### src/rtl/cmd_bus_pkg.sv
// Shared constants, command codes and FSM encoding for the register command bus master.
// The V_ISSUE/V_CAPTURE states exist only when CMD_WRITE_VERIFY_EN is defined.
package cmd_bus_pkg;

  typedef enum logic [1:0] {
    CMD_IDLE  = 2'b00,
    CMD_READ  = 2'b01,
    CMD_WRITE = 2'b10
  } cmd_e;

  localparam int CTR0_ADDR   = 0;
  localparam int CTR1_ADDR   = 4;
  localparam int CTR2_ADDR   = 8;
  localparam int STATE0_ADDR = 12;
  localparam int STATE1_ADDR = 16;
  localparam int STATE2_ADDR = 20;

  localparam logic [5:0] CTR_WR_MASK = 6'h3F;

  typedef enum logic [2:0] {
    ST_IDLE,
    ST_ISSUE,
    ST_CAPTURE,
    ST_RESP
`ifdef CMD_WRITE_VERIFY_EN
    ,
    ST_V_ISSUE,
    ST_V_CAPTURE
`endif
  } state_e;

endpackage

### src/rtl/cmd_addr_check.sv
// Combinational address screen: alignment/range legality and write-to-read-only detection.
module cmd_addr_check #(
  parameter int ADDR_W     = 6,
  parameter int NUM_SLV    = 3,
  parameter int STATE_BASE = 12
) (
  input  logic [ADDR_W-1:0] addr,
  input  logic              write,
  output logic              legal,
  output logic              ro_violation
);

  localparam logic [ADDR_W-1:0] LAST_ADDR = ADDR_W'((2 * NUM_SLV - 1) * 4);
  localparam logic [ADDR_W-1:0] RO_ADDR   = ADDR_W'(STATE_BASE);

  // NOTE: every output gets a value on every path, so no latch is inferred.
  always_comb begin
    legal        = (addr[1:0] == 2'b00) && (addr <= LAST_ADDR);
    ro_violation = write && (addr >= RO_ADDR);
  end

endmodule

### src/rtl/cmd_bus_master.sv
// Register command bus initiator: one request in flight, screened locally, one response out.
// Optional write read-back verification is enabled by defining CMD_WRITE_VERIFY_EN.
module cmd_bus_master
  import cmd_bus_pkg::*;
#(
  parameter int ADDR_W     = 6,
  parameter int DATA_W     = 32,
  parameter int NUM_SLV    = 3,
  parameter int STATE_BASE = 12
) (
  input  logic              clk_i,
  input  logic              rstn_i,
  input  logic              req_valid_i,
  output logic              req_ready_o,
  input  logic              req_write_i,
  input  logic [ADDR_W-1:0] req_addr_i,
  input  logic [DATA_W-1:0] req_wdata_i,
  output logic              rsp_valid_o,
  input  logic              rsp_ready_i,
  output logic [DATA_W-1:0] rsp_rdata_o,
  output logic              rsp_err_o,
  output logic [1:0]        cmd_o,
  output logic [ADDR_W-1:0] cmd_addr_o,
  output logic [DATA_W-1:0] cmd_data_o,
  input  logic [DATA_W-1:0] cmd_data_i
);

  state_e state;
  logic   write_q;
  logic   legal;
  logic   ro_violation;

  cmd_addr_check #(
    .ADDR_W    (ADDR_W),
    .NUM_SLV   (NUM_SLV),
    .STATE_BASE(STATE_BASE)
  ) u_addr_check (
    .addr        (req_addr_i),
    .write       (req_write_i),
    .legal       (legal),
    .ro_violation(ro_violation)
  );

  // NOTE: sequential state uses non-blocking assignments so every register samples pre-edge values.
  always_ff @(posedge clk_i or negedge rstn_i) begin
    if (!rstn_i) begin
      state       <= ST_IDLE;
      write_q     <= 1'b0;
      req_ready_o <= 1'b0;
      rsp_valid_o <= 1'b0;
      rsp_rdata_o <= '0;
      rsp_err_o   <= 1'b0;
      cmd_o       <= CMD_IDLE;
      cmd_addr_o  <= '0;
      cmd_data_o  <= '0;
    end else begin
      case (state)
        ST_IDLE: begin
          req_ready_o <= 1'b1;
          if (req_valid_i && req_ready_o) begin
            req_ready_o <= 1'b0;
            write_q     <= req_write_i;
            if (legal && !ro_violation) begin
              cmd_o      <= req_write_i ? CMD_WRITE : CMD_READ;
              cmd_addr_o <= req_addr_i;
              cmd_data_o <= req_write_i ? req_wdata_i : '0;
              state      <= ST_ISSUE;
            end else begin
              // Rejected requests never touch the bus.
              rsp_valid_o <= 1'b1;
              rsp_err_o   <= 1'b1;
              rsp_rdata_o <= '0;
              state       <= ST_RESP;
            end
          end
        end
        ST_ISSUE: begin
          if (write_q) begin
`ifdef CMD_WRITE_VERIFY_EN
            cmd_o <= CMD_READ;
            state <= ST_V_ISSUE;
`else
            cmd_o       <= CMD_IDLE;
            rsp_valid_o <= 1'b1;
            rsp_err_o   <= 1'b0;
            rsp_rdata_o <= '0;
            state       <= ST_RESP;
`endif
          end else begin
            cmd_o <= CMD_IDLE;
            state <= ST_CAPTURE;
          end
        end
        ST_CAPTURE: begin
          rsp_valid_o <= 1'b1;
          rsp_err_o   <= 1'b0;
          rsp_rdata_o <= cmd_data_i;
          state       <= ST_RESP;
        end
`ifdef CMD_WRITE_VERIFY_EN
        ST_V_ISSUE: begin
          cmd_o <= CMD_IDLE;
          state <= ST_V_CAPTURE;
        end
        ST_V_CAPTURE: begin
          // Only the writable control bits take part in the comparison.
          rsp_valid_o <= 1'b1;
          rsp_err_o   <= (cmd_data_i[5:0] & CTR_WR_MASK) != (cmd_data_o[5:0] & CTR_WR_MASK);
          rsp_rdata_o <= cmd_data_i;
          state       <= ST_RESP;
        end
`endif
        ST_RESP: begin
          if (rsp_ready_i) begin
            rsp_valid_o <= 1'b0;
            rsp_err_o   <= 1'b0;
            rsp_rdata_o <= '0;
            req_ready_o <= 1'b1;
            state       <= ST_IDLE;
          end
        end
        default: begin
          cmd_o <= CMD_IDLE;
          state <= ST_IDLE;
        end
      endcase
    end
  end

endmodule

### config.mk
export PLATFORM = ihp-sg13g2
export DESIGN_NAME = cmd_bus_master
export DESIGN_NICKNAME = d
export VERILOG_FILES = /design/src/rtl/cmd_bus_pkg.sv /design/src/rtl/cmd_addr_check.sv /design/src/rtl/cmd_bus_master.sv
export SDC_FILE = /design/constraint.sdc
export NUM_CORES = 1
export LEC_CHECK = 0
export ABC_CLOCK_PERIOD_IN_PS = 1600
export BUFFER_PORTS_ARGS = -buffer_cell sg13g2_buf_2
export CORE_UTILIZATION = 47
export CTS_CLUSTER_DIAMETER = 150
export CTS_CLUSTER_SIZE = 6
export DETAILED_ROUTE_END_ITERATION = 10
export PLACE_DENSITY_LB_ADDON = 0.15
export SLEW_MARGIN = 20
export SYNTH_ARGS = -nofsm -noshare
export SYNTH_HDL_FRONTEND = slang
export SYNTH_SLANG_ARGS = --single-unit
### constraint.sdc
create_clock -name clk_i -period 1.6 [get_ports clk_i]
set_input_delay 0.24 -clock clk_i [delete_from_list [all_inputs] [get_ports clk_i]]
set_output_delay 0.24 -clock clk_i [all_outputs]
set_load 0.05 [all_outputs]
==> results of run 1 <==
[Yosys cell counts]
| cell type | n | area (um^2) |
|---|---|---|
| a21o_1 | 4 | 50.80 |
| a21oi_1 | 1 | 9.072 |
| a221oi_1 | 2 | 29.03 |
| a22oi_1 | 1 | 10.85 |
| and2_1 | 39 | 353.8 |
| and3_1 | 2 | 25.40 |
| buf_1 | 6 | 43.55 |
| buf_2 | 2 | 18.14 |
| buf_4 | 4 | 58.06 |
| buf_8 | 4 | 94.35 |
| dfrbpq_1 | 78 | 3821 |
| inv_1 | 37 | 201.4 |
| mux2_1 | 36 | 653.2 |
| nand2_1 | 36 | 261.3 |
| nand2_2 | 1 | 10.89 |
| nand2b_1 | 2 | 18.14 |
| nor2_1 | 3 | 21.77 |
| nor2b_1 | 1 | 9.072 |
| nor3_2 | 1 | 16.33 |
| o21ai_1 | 37 | 335.7 |
| or2_1 | 1 | 9.072 |
| or3_1 | 1 | 12.70 |
[flip-flops by register name (all words and copies together), names as in the netlist]
register	flops
req_ready_o	1
rsp_rdata_o	32
write_q	1
rsp_err_o	1
cmd_addr_o	6
cmd_data_o	32
cmd_o	2
state	2
rsp_valid_o	1
[area by class of cell]
| type | count | area (um^2) |
|---|---|---|
| multi-input cells | 168 | 1827 |
| flip-flops and latches | 78 | 3821 |
| repair buffers | 186 | 1651 |
| clock buffers | 17 | 391.9 |
| clock inverters | 2 | 10.89 |
| inverters | 37 | 201.4 |
| fillers | 635 | 4514 |
[worst max-delay path, cell delays in order (launching register included)]
cell and delay, ns:
dfrbpq_1 0.25, a21o_1 0.12, a21oi_1 0.09, a221oi_1 0.21, buf_4 0.21, buf_1 0.14, o21ai_1 0.08
[per-stage QoR]
stage	instance area [um^2]	util [%]	power, mW	cells	setup WS, ns
global placement	7501	60.40	5.810	469	0.1892
global route	7904	63.65	7.324	488	0.2831
finish	7904	63.65	7.026	488	0.3785
detailed placement	7501	60.40	5.840	469	0.1335
floorplan	6064	-	5.140	299	0.4289
CTS	7904	63.65	7.084	488	0.3821
[layer usage]
| layer | track usage [%] | routed length, um |
|---|---|---|
| Metal2 | 18.37 | 6504 |
| Metal5 | 0 | 0 |
| Metal3 | 12.00 | 5544 |
| Metal4 | 0 | 39 |
[power by group through the flow]
stage,Sequential (mW),Combinational [mW],Clock (mW)
floorplan,4.53,0.608,0
global route,3.69,2.30,1.34
finish,3.64,2.15,1.23
detailed placement,3.67,2.17,0
global placement,3.67,2.14,0
CTS,3.65,2.18,1.26
[worst paths after layout]
check	startpoint	end	slack [ns]	cells past startpoint
worst max register to register	state[0]	rsp_rdata_o[13]	0.38	6
min in group asynchronous	rstn_i	cmd_data_o[13]	0.15	1
max in group asynchronous	rstn_i	rsp_rdata_o[15]	0.93	3
worst min register to register	cmd_addr_o[1]	cmd_addr_o[1]	0.27	1
worst max-delay path	state[0]	rsp_rdata_o[13]	0.38	6
worst min-delay path	cmd_data_i[0]	rsp_rdata_o[0]	0.07	3
[cells by family after synthesis]
| family | share of synthesized area (%) |
|---|---|
| muxes | 10.77 |
| AOI/OAI and AO/OA | 7.181 |
| buffers and inverters | 6.852 |
| and+or+nand+nor | 12.18 |
| DFF | 63.02 |
==> flow_summary_export.csv, run 1 <==
group,metric,value,unit
status,status,"finished with violations",
status,violations,"fanout limit",
global_route,gr-total-overflow,0,
clocking,cts_buffers,17,
clocking,cts_root_buf,"buf_4",
detailed_routing,vias,2542,
critical_path,endpoint_kind,"flip-flop",
logic_synthesis,synth_seq_cells,78,
clocking,clkTransAtPathRegs,0.03,ns
sta,maxSlewHeadroom,88.24,%
clocking,htreeDepth,4,
die,start_util,48.83,%
sta,rsz0062_at_grt,"no",
global_route,antenna_found_initial,0,
job,drv_cap,0,
global_route,grt_pass1_wl,18060,um
die,io_pins,150,
logic_synthesis,yosys_warnings,1,
global_route,first_global_vias,2797,
logic_synthesis,yosysUniqueCellTypes,22,
cells_and_area,drive_gt1_share,35.66,%
cells_and_area,layout_common_cells,"153 x buf_2, 78 x dfrbpq_1, 39 x inv_1, 39 x and2_1, 37 x o21ai_1",
sta,post-route-period-util,76.35,%
die,die_y,148.6,um
sta,fmax,818.6,MHz
detailed_routing,wl,12090,um
detailed_routing,postRouteAntennaNets,0,
critical_path,critPathKind,"reg2reg",
cells_and_area,area_growth,30.34,%
logic_synthesis,mappedNetlistArea,6064,um^2
detailed_routing,drt_pass1_iterations,4,
die,core_area,12420,um^2
global_route,grt_max_degree,17,
cells_and_area,nets,563,
clocking,cts-resized-gates,0,
clocking,ctsHoldBuffers,0,
sta,fanout_violations,1,
critical_path,required,1.81,ns
pwr,power_leakage,333.8,nW
detailed_routing,drc,0,
clocking,cts_setup_buffers,0,
clocking,max-clock-path-buffers,2,
pwr,clock_power_share,17.5,%
logic_synthesis,avgSynthCellArea,20.28,um^2
sta,finalSetupViolCount,0,
critical_path,worstPathArrival,1.43,ns
sta,hold_viol,0,
sta,fin_tns_setup,0,ns
die,fp.dieW,148.6,um
detailed_routing,drt_iter0_drc,99,
logic_synthesis,netlist_instances,299,
sta,period_needed,1.222,ns
pwr,ir_drop,7721,uV
placed_design,gp_congestion,0.5338,
sta,hold_ws,0.07196,ns
sta,tightest_slew,0.2949,ns
cells_and_area,antennaDiodeCount,0,
pwr,p_comb_share,30.7,%
pwr,p_seq_share,51.8,%
die,std_cell_rows,29,
cells_and_area,final_common_cell,"buf_2",
logic_synthesis,ys_seq_area_share,63.02,%
clocking,clkLatencyLatePin,0.33,ns
sta,fin_skew,0.003460,ns
clocking,cts_tree,"done",
pwr,p_int,4.853,mW
pwr,p_switching,2.172,mW
sta,maxSlewViolCount,0,
logic_synthesis,synth_nets,374,
pwr,swShare,30.91,%
global_route,gr-usage-all-layers,7.417,%
placed_design,hpwl,9842,um
placed_design,portBuffers,149,
die,die-area,22080,um^2
hold_path,hp-class,"in2reg",
pwr,powerDensity,888.9,nW/um^2
detailed_routing,wire_per_inst,24.77,um
die,n_tap_cell,0,
critical_path,critPathMaxFanout,7,
critical_path,startpoint_type,"flip-flop",
detailed_routing,vias_per_cell,5.209,
clocking,clock_sinks,78,
(Power assumes the default switching activity.)
==> run 2: changes to the inputs <==
- ABC_AREA: unset -> 1
- ABC_CLOCK_PERIOD_IN_PS: 1600 -> 1100
- CORE_UTILIZATION: 47 -> 45
- clock period: 1.6 -> 1.1 ns (I/O delays scaled with it)
==> run 2 against run 1 <==
  * The flow still finishes with violations (fanout limit)
  * Via count up 22%
  * Global-route usage up 0.56 points
  * Core utilization up 0.14 points
  * Setup slack worse by 0.36 ns
  * Non-clock buffer count up 46
  * Flip-flop and latch count unchanged
  * Routed wire length up 15%
  * Critical path type is now in2reg
==> flow_summary_export.csv, run 2 <==
group,metric,value,unit
sta,finalSetupViolCount,0,
die,die-area,23970,um^2
logic_synthesis,ys_seq_area_share,59.14,%
global_route,gr-usage-all-layers,7.981,%
global_route,grt_max_degree,17,
job,drv_cap,0,
cells_and_area,top_regs,"cmd_data_o x32, rsp_rdata_o x32, cmd_addr_o x6",
sta,fmax,926.8,MHz
cells_and_area,nets,694,
logic_synthesis,netlist_instances,386,
clocking,clock_sinks,78,
placed_design,portBuffers,149,
die,fp.dieW,154.8,um
critical_path,endpoint_kind,"flip-flop",
sta,post-route-period-util,98.09,%
cells_and_area,layout_common_cells,"213 x nand2_1, 163 x buf_2, 77 x dfrbpq_1",
status,violations,"fanout limit",
cells_and_area,final_common_cell,"nand2_1",
die,core_area,14010,um^2
global_route,first_global_vias,3333,
critical_path,startpoint_type,"input pin",
placed_design,hpwl,11010,um
critical_path,critPathKind,"in2reg",
die,start_util,46.13,%
cells_and_area,drive_gt1_share,36.03,%
logic_synthesis,synth_common_cells,"215 x nand2_1, 78 x dfrbpq_1, 18 x nand2b_1",
sta,rsz0062_at_grt,"yes",
global_route,grt_pass1_wl,21620,um
detailed_routing,drt_pass1_iterations,4,
logic_synthesis,synth_area_leader_cell,"dfrbpq_1",
sta,maxSlewViolCount,0,
detailed_routing,drt_iter0_drc,102,
logic_synthesis,yosysUniqueCellTypes,23,
placed_design,place_area,7971,um^2
clocking,clkLatencyLatePin,0.33,ns
placed_design,dp.cells,567,
clocking,clkTransAtPathRegs,0.03,ns
logic_synthesis,mappedNetlistArea,6461,um^2
status,status,"finished with violations",
critical_path,critPathMaxFanout,8,
detailed_routing,vias_per_cell,5.021,
detailed_routing,drc,0,
clocking,cts_buffers,17,
cells_and_area,fill_cells,738,
die,die_y,154.8,um
clocking,max-clock-path-buffers,2,
cells_and_area,postLayoutCellArea,8934,um^2
detailed_routing,wl,13920,um
pwr,power_leakage,381.4,nW
die,n_tap_cell,0,
sta,fanout_violations,1,
clocking,cts_tree,"done",
detailed_routing,vias,3108,
logic_synthesis,synth_seq_cells,78,
cells_and_area,antennaDiodeCount,0,
sta,maxSlewHeadroom,90.64,%
clocking,cts_root_buf,"buf_4",
pwr,ir_drop,32620,uV
sta,fin_skew,0.004504,ns
detailed_routing,wl_metal3,6272,um
pwr,total_power,10.17,mW
clocking,htreeDepth,4,
hold_path,hp-class,"in2reg",
sta,hold_ws,0.01010,ns
detailed_routing,wl_metal2,7517,um
logic_synthesis,synth_flop_cell,"dfrbpq_1",
sta,period_needed,1.079,ns
detailed_routing,postRouteAntennaNets,0,
die,std_cell_rows,31,
logic_synthesis,netlist_top_cells_area,"dfrbpq_1 59%, nand2_1 24%, nand2b_2 3.1%",
critical_path,worstPathArrival,1.29,ns
pwr,powerDensity,1138,nW/um^2
logic_synthesis,yosys_warnings,1,
logic_synthesis,synth_top_area_share,59.14,%
cells_and_area,finish.utilization,63.79,%
detailed_routing,wl_metal4,130,um
critical_path,required,1.31,ns
cells_and_area,area_growth,38.28,%
detailed_routing,wire_per_inst,22.49,um
global_route,gr-total-overflow,0,
global_route,antenna_found_initial,0,
placed_design,gp_congestion,0.5281,
cells_and_area,final_cells,619,
logic_synthesis,synth_nets,461,
die,io_pins,150,
sta,hold_viol,0,
logic_synthesis,synth.most_common_cell,"nand2_1",
sta,tightest_slew,0.2346,ns
logic_synthesis,avgSynthCellArea,16.74,um^2
run 2: cell type report:
class	instances	area (um^2)	share of cell area, %
Inverter	10	70.76	0.7920
Timing Repair Buffer	232	2377	26.60
Sequential cell	78	3823	42.79
Clock inverter	2	10.89	0.1219
Clock buffer	17	391.9	4.387
Multi-Input combinational cell	280	2261	25.30
run 2: worst max-delay path, cell delays in order:
cell           delay, ns
dlygate4sd3_1       0.36
buf_2               0.09
nand2_2             0.03
nand2_1             0.06
nand2_2             0.05
nand3_1             0.14
nand2_2             0.15
buf_4               0.15
nand2_1             0.05
nand2_1             0.04
run 2: kinds of logic (layout without fill, tap and decap cells):
family	after synthesis	count (layout)	share of synthesized area [%]
muxes	1	1	0.2808
AOI/OAI and AO/OA	3	3	0.4212
buffers and inverters	28	261	6.038
and+or+nand+nor	276	276	34.12
DFF	78	78	59.14
run 2: report_power, final:
part,internal [mW],switching [mW]
Sequential,4.91,0.271
Combinational,1.07,2.11
Clock,1.10,0.710
run 2: path summary, 6_finish.rpt:
| path | start | to | slack (ns) | depth (start not counted) |
|---|---|---|---|---|
| max | req_addr_i[2] | rsp_rdata_o[2] | 0.02 | 10 |
| min | cmd_data_i[26] | rsp_rdata_o[26] | 0.01 | 3 |
| max reg2reg | state[0] | rsp_rdata_o[2] | 0.05 | 8 |
| min reg2reg | cmd_addr_o[0] | cmd_addr_o[0] | 0.27 | 1 |
| max in group asynchronous | rstn_i | rsp_rdata_o[26] | 0.49 | 4 |
| min in group asynchronous | rstn_i | rsp_rdata_o[4] | 0.10 | 1 |
run 2: metal layers:
| layer | vias to the layer above | share of wire [%] | GRT usage (%) |
|---|---|---|---|
| Metal5 | - | 0 | 0 |
| Metal1 | 1697 | - | - |
| Metal2 | 1382 | 54 | 19.15 |
| Metal3 | 29 | 45 | 13.32 |
| Metal4 | 0 | 0.93 | 0.09526 |
run 2: metrics by stage:
stage,setup TNS (ns),setup slack (ns)
floorplan,0,0.02001
global placement,0,0.03746
detailed placement,0,0.01131
CTS,0,0.005158
global route,-0.2170,-0.02858
finish,0,0.02101
run 2: repair_timing:
item	4_1_cts	5_1_grt
pin swaps	1	2
hold buffers	21	6
endpoints found under the setup margin	12	69
resized for setup	4	12
endpoints found under the hold margin	21	6
setup buffers	1	5
==> run 3: changes to the inputs <==
- CELL_PAD_IN_SITES_DETAIL_PLACEMENT: unset -> 0
- CELL_PAD_IN_SITES_GLOBAL_PLACEMENT: unset -> 2
- CORE_UTILIZATION: 45 -> 28
==> run 3 against run 2 <==
  * The flow still finishes with violations (fanout limit)
  * Global-route usage shrank 2.2 points
  * Core utilization shrank 24 points
  * Sequential power is essentially flat
  * Sequential share of layout area grew 0.22 points
  * Via count shrank 6.8%
  * Clock power grew 71%
  * Setup slack gained 0.063 ns
  * Clock-buffer cell count is the same
  * Fmax grew 6.2%
  * Power grew 13%
  * Critical path depth shrank 1
==> flow_summary_export.csv, run 3 (synthesized netlist as in run 2, its figures left out) <==
group,metric,value,unit
die,n_tap_cell,0,
detailed_routing,vias_per_cell,4.885,
sta,fin_tns_setup,0,ns
detailed_routing,wire_per_inst,25.17,um
pwr,swShare,28.51,%
sta,maxSlewViolCount,0,
clocking,clkTransAtPathRegs,0.03,ns
critical_path,crit_buf_inv,4,
critical_path,path_cells,"nand2_1 -> buf_1 -> nor2_2 -> nand2_2 -> buf_8 -> inv_8 -> buf_2 -> nand2b_2 -> nand2_1",
sta,tightest_slew,0.2214,ns
sta,hold_ws,0.04088,ns
pwr,p_seq_share,45.3,%
cells_and_area,final_cells,593,
pwr,ir_drop,17980,uV
critical_path,startpoint_type,"flip-flop",
sta,hold_viol,0,
cells_and_area,layout_common_cells,"215 x nand2_1, 161 x buf_2, 76 x dfrbpq_1",
die,fp.dieW,186.9,um
critical_path,cp_slowest_stage_delay,0.20,ns
sta,post-route-period-util,92.33,%
critical_path,critPathKind,"reg2reg",
critical_path,rr_startpoint,"req_ready_o",
pwr,total_power,11.45,mW
sta,maxSlewHeadroom,91.17,%
cells_and_area,fill_cells,1441,
status,status,"finished with violations",
hold_path,hp-class,"in2reg",
critical_path,critPathMaxFanout,7,
detailed_routing,wl,14930,um
die,die_y,186.9,um
placed_design,place_area,8089,um^2
critical_path,endpoint_kind,"flip-flop",
placed_design,dp.cells,572,
global_route,gr-total-overflow,0,
clocking,cts_buffers,17,
pwr,powerDensity,1288,nW/um^2
global_route,grt_max_degree,17,
detailed_routing,drt_pass1_iterations,4,
critical_path,startpoint,"req_ready_o",
sta,fanout_violations,1,
detailed_routing,drt_iter0_drc,91,
global_route,grt_pass1_wl,22600,um
clocking,cts_root_buf,"buf_8",
pwr,p_switching,3.266,mW
die,io_pins,150,
cells_and_area,area_growth,37.63,%
pwr,p_int,8.186,mW
detailed_routing,vias,2897,
pwr,power_leakage,891.8,nW
cells_and_area,top_regs,"cmd_data_o x32, rsp_rdata_o x32, cmd_addr_o x6",
clocking,clock_sinks,78,
critical_path,required,1.27,ns
clocking,htreeDepth,4,
clocking,clkLatencyLatePin,0.29,ns
sta,fin_skew,0.001841,ns
clocking,ctsHoldBuffers,0,
die,die-area,34930,um^2
global_route,first_global_vias,3321,
sta,rsz0062_at_grt,"no",
cells_and_area,antennaDiodeCount,0,
sta,period_needed,1.016,ns
critical_path,path_delay_family,"buffers and inverters",
sta,fmax,984.6,MHz
cells_and_area,final_common_cell,"nand2_1",
sta,setup_slack,0.08435,ns
die,std_cell_rows,39,
sta,finalSetupViolCount,0,
die,core_area,22290,um^2
cells_and_area,finish.utilization,39.89,%
placed_design,portBuffers,149,
critical_path,crit_top_cell,"nand2_1",
hold_path,worstHoldStart,"cmd_data_i[12]",
placed_design,hpwl,12190,um
pwr,clock_power_share,27.0,%
critical_path,slowest_stage,"dfrbpq_1",
detailed_routing,drc,0,
global_route,antenna_found_initial,0,
placed_design,place_ws,0.006329,ns
pwr,p_comb_share,27.7,%
job,drv_cap,0,
die,start_util,28.99,%
clocking,cts_tree,"done",
cells_and_area,postLayoutCellArea,8892,um^2
clocking,max-clock-path-buffers,2,
cells_and_area,nets,668,
status,violations,"fanout limit",
critical_path,worstPathArrival,1.19,ns
cells_and_area,drive_gt1_share,37.10,%
detailed_routing,postRouteAntennaNets,0,
placed_design,gp_congestion,0.5122,
global_route,gr-usage-all-layers,5.823,%
[run 3: changes by cell type in the layout (fill, tap and decap cells not counted), sizes merged]
cell / before / now
buf: 222 / 223
dlygate4sd3: 27 / 0
[run 3: power by group through the flow]
stage / Sequential, mW / Clock [mW] / Combinational [mW]
after floorplan: 6.29 / 0 / 0.877
after global placement: 5.23 / 0 / 3.15
after detailed placement: 5.22 / 0 / 3.18
after CTS: 5.20 / 3.16 / 3.18
after global routing: 5.25 / 3.27 / 3.46
final: 5.19 / 3.09 / 3.18
[run 3: path summary, 6_finish.rpt]
check                                  endpoint  slack [ns]  cells after the start
worst max-delay path             cmd_data_o[28]        0.08                      9
worst min-delay path            rsp_rdata_o[12]        0.04                      3
worst max register to register   cmd_data_o[28]        0.08                      9
worst min register to register    cmd_addr_o[1]        0.27                      1
max in group asynchronous        cmd_data_o[25]        0.59                      3
min in group asynchronous        rsp_rdata_o[6]        0.13                      1
[run 3: cell type report]
class	instances	area, um^2	share of cell area [%]
Inverter	10	70.76	0.7958
Clock inverter	2	10.89	0.1224
Clock buffer	17	749.3	8.427
Multi-Input combinational cell	280	2250	25.30
Timing Repair Buffer	206	1987	22.34
Sequential cell	78	3825	43.01
[run 3: timing repair]
action / in CTS / in global routing
setup endpoints to repair: 0 / 51
endpoints found under the hold margin: 0 / 0
setup buffers: 0 / 2
resized for setup: 0 / 5
[run 3: tightest hold or removal path, stage by stage]
cell and delay, ns:
buf_2 0.06, nand2_1 0.03, nand2_1 0.04
[run 3: per-layer routing]
layer | track usage (%) | routed length [um]
Metal2 | 13.64 | 8069
Metal4 | 0 | 68
Metal5 | 0 | 0
Metal3 | 9.981 | 6790
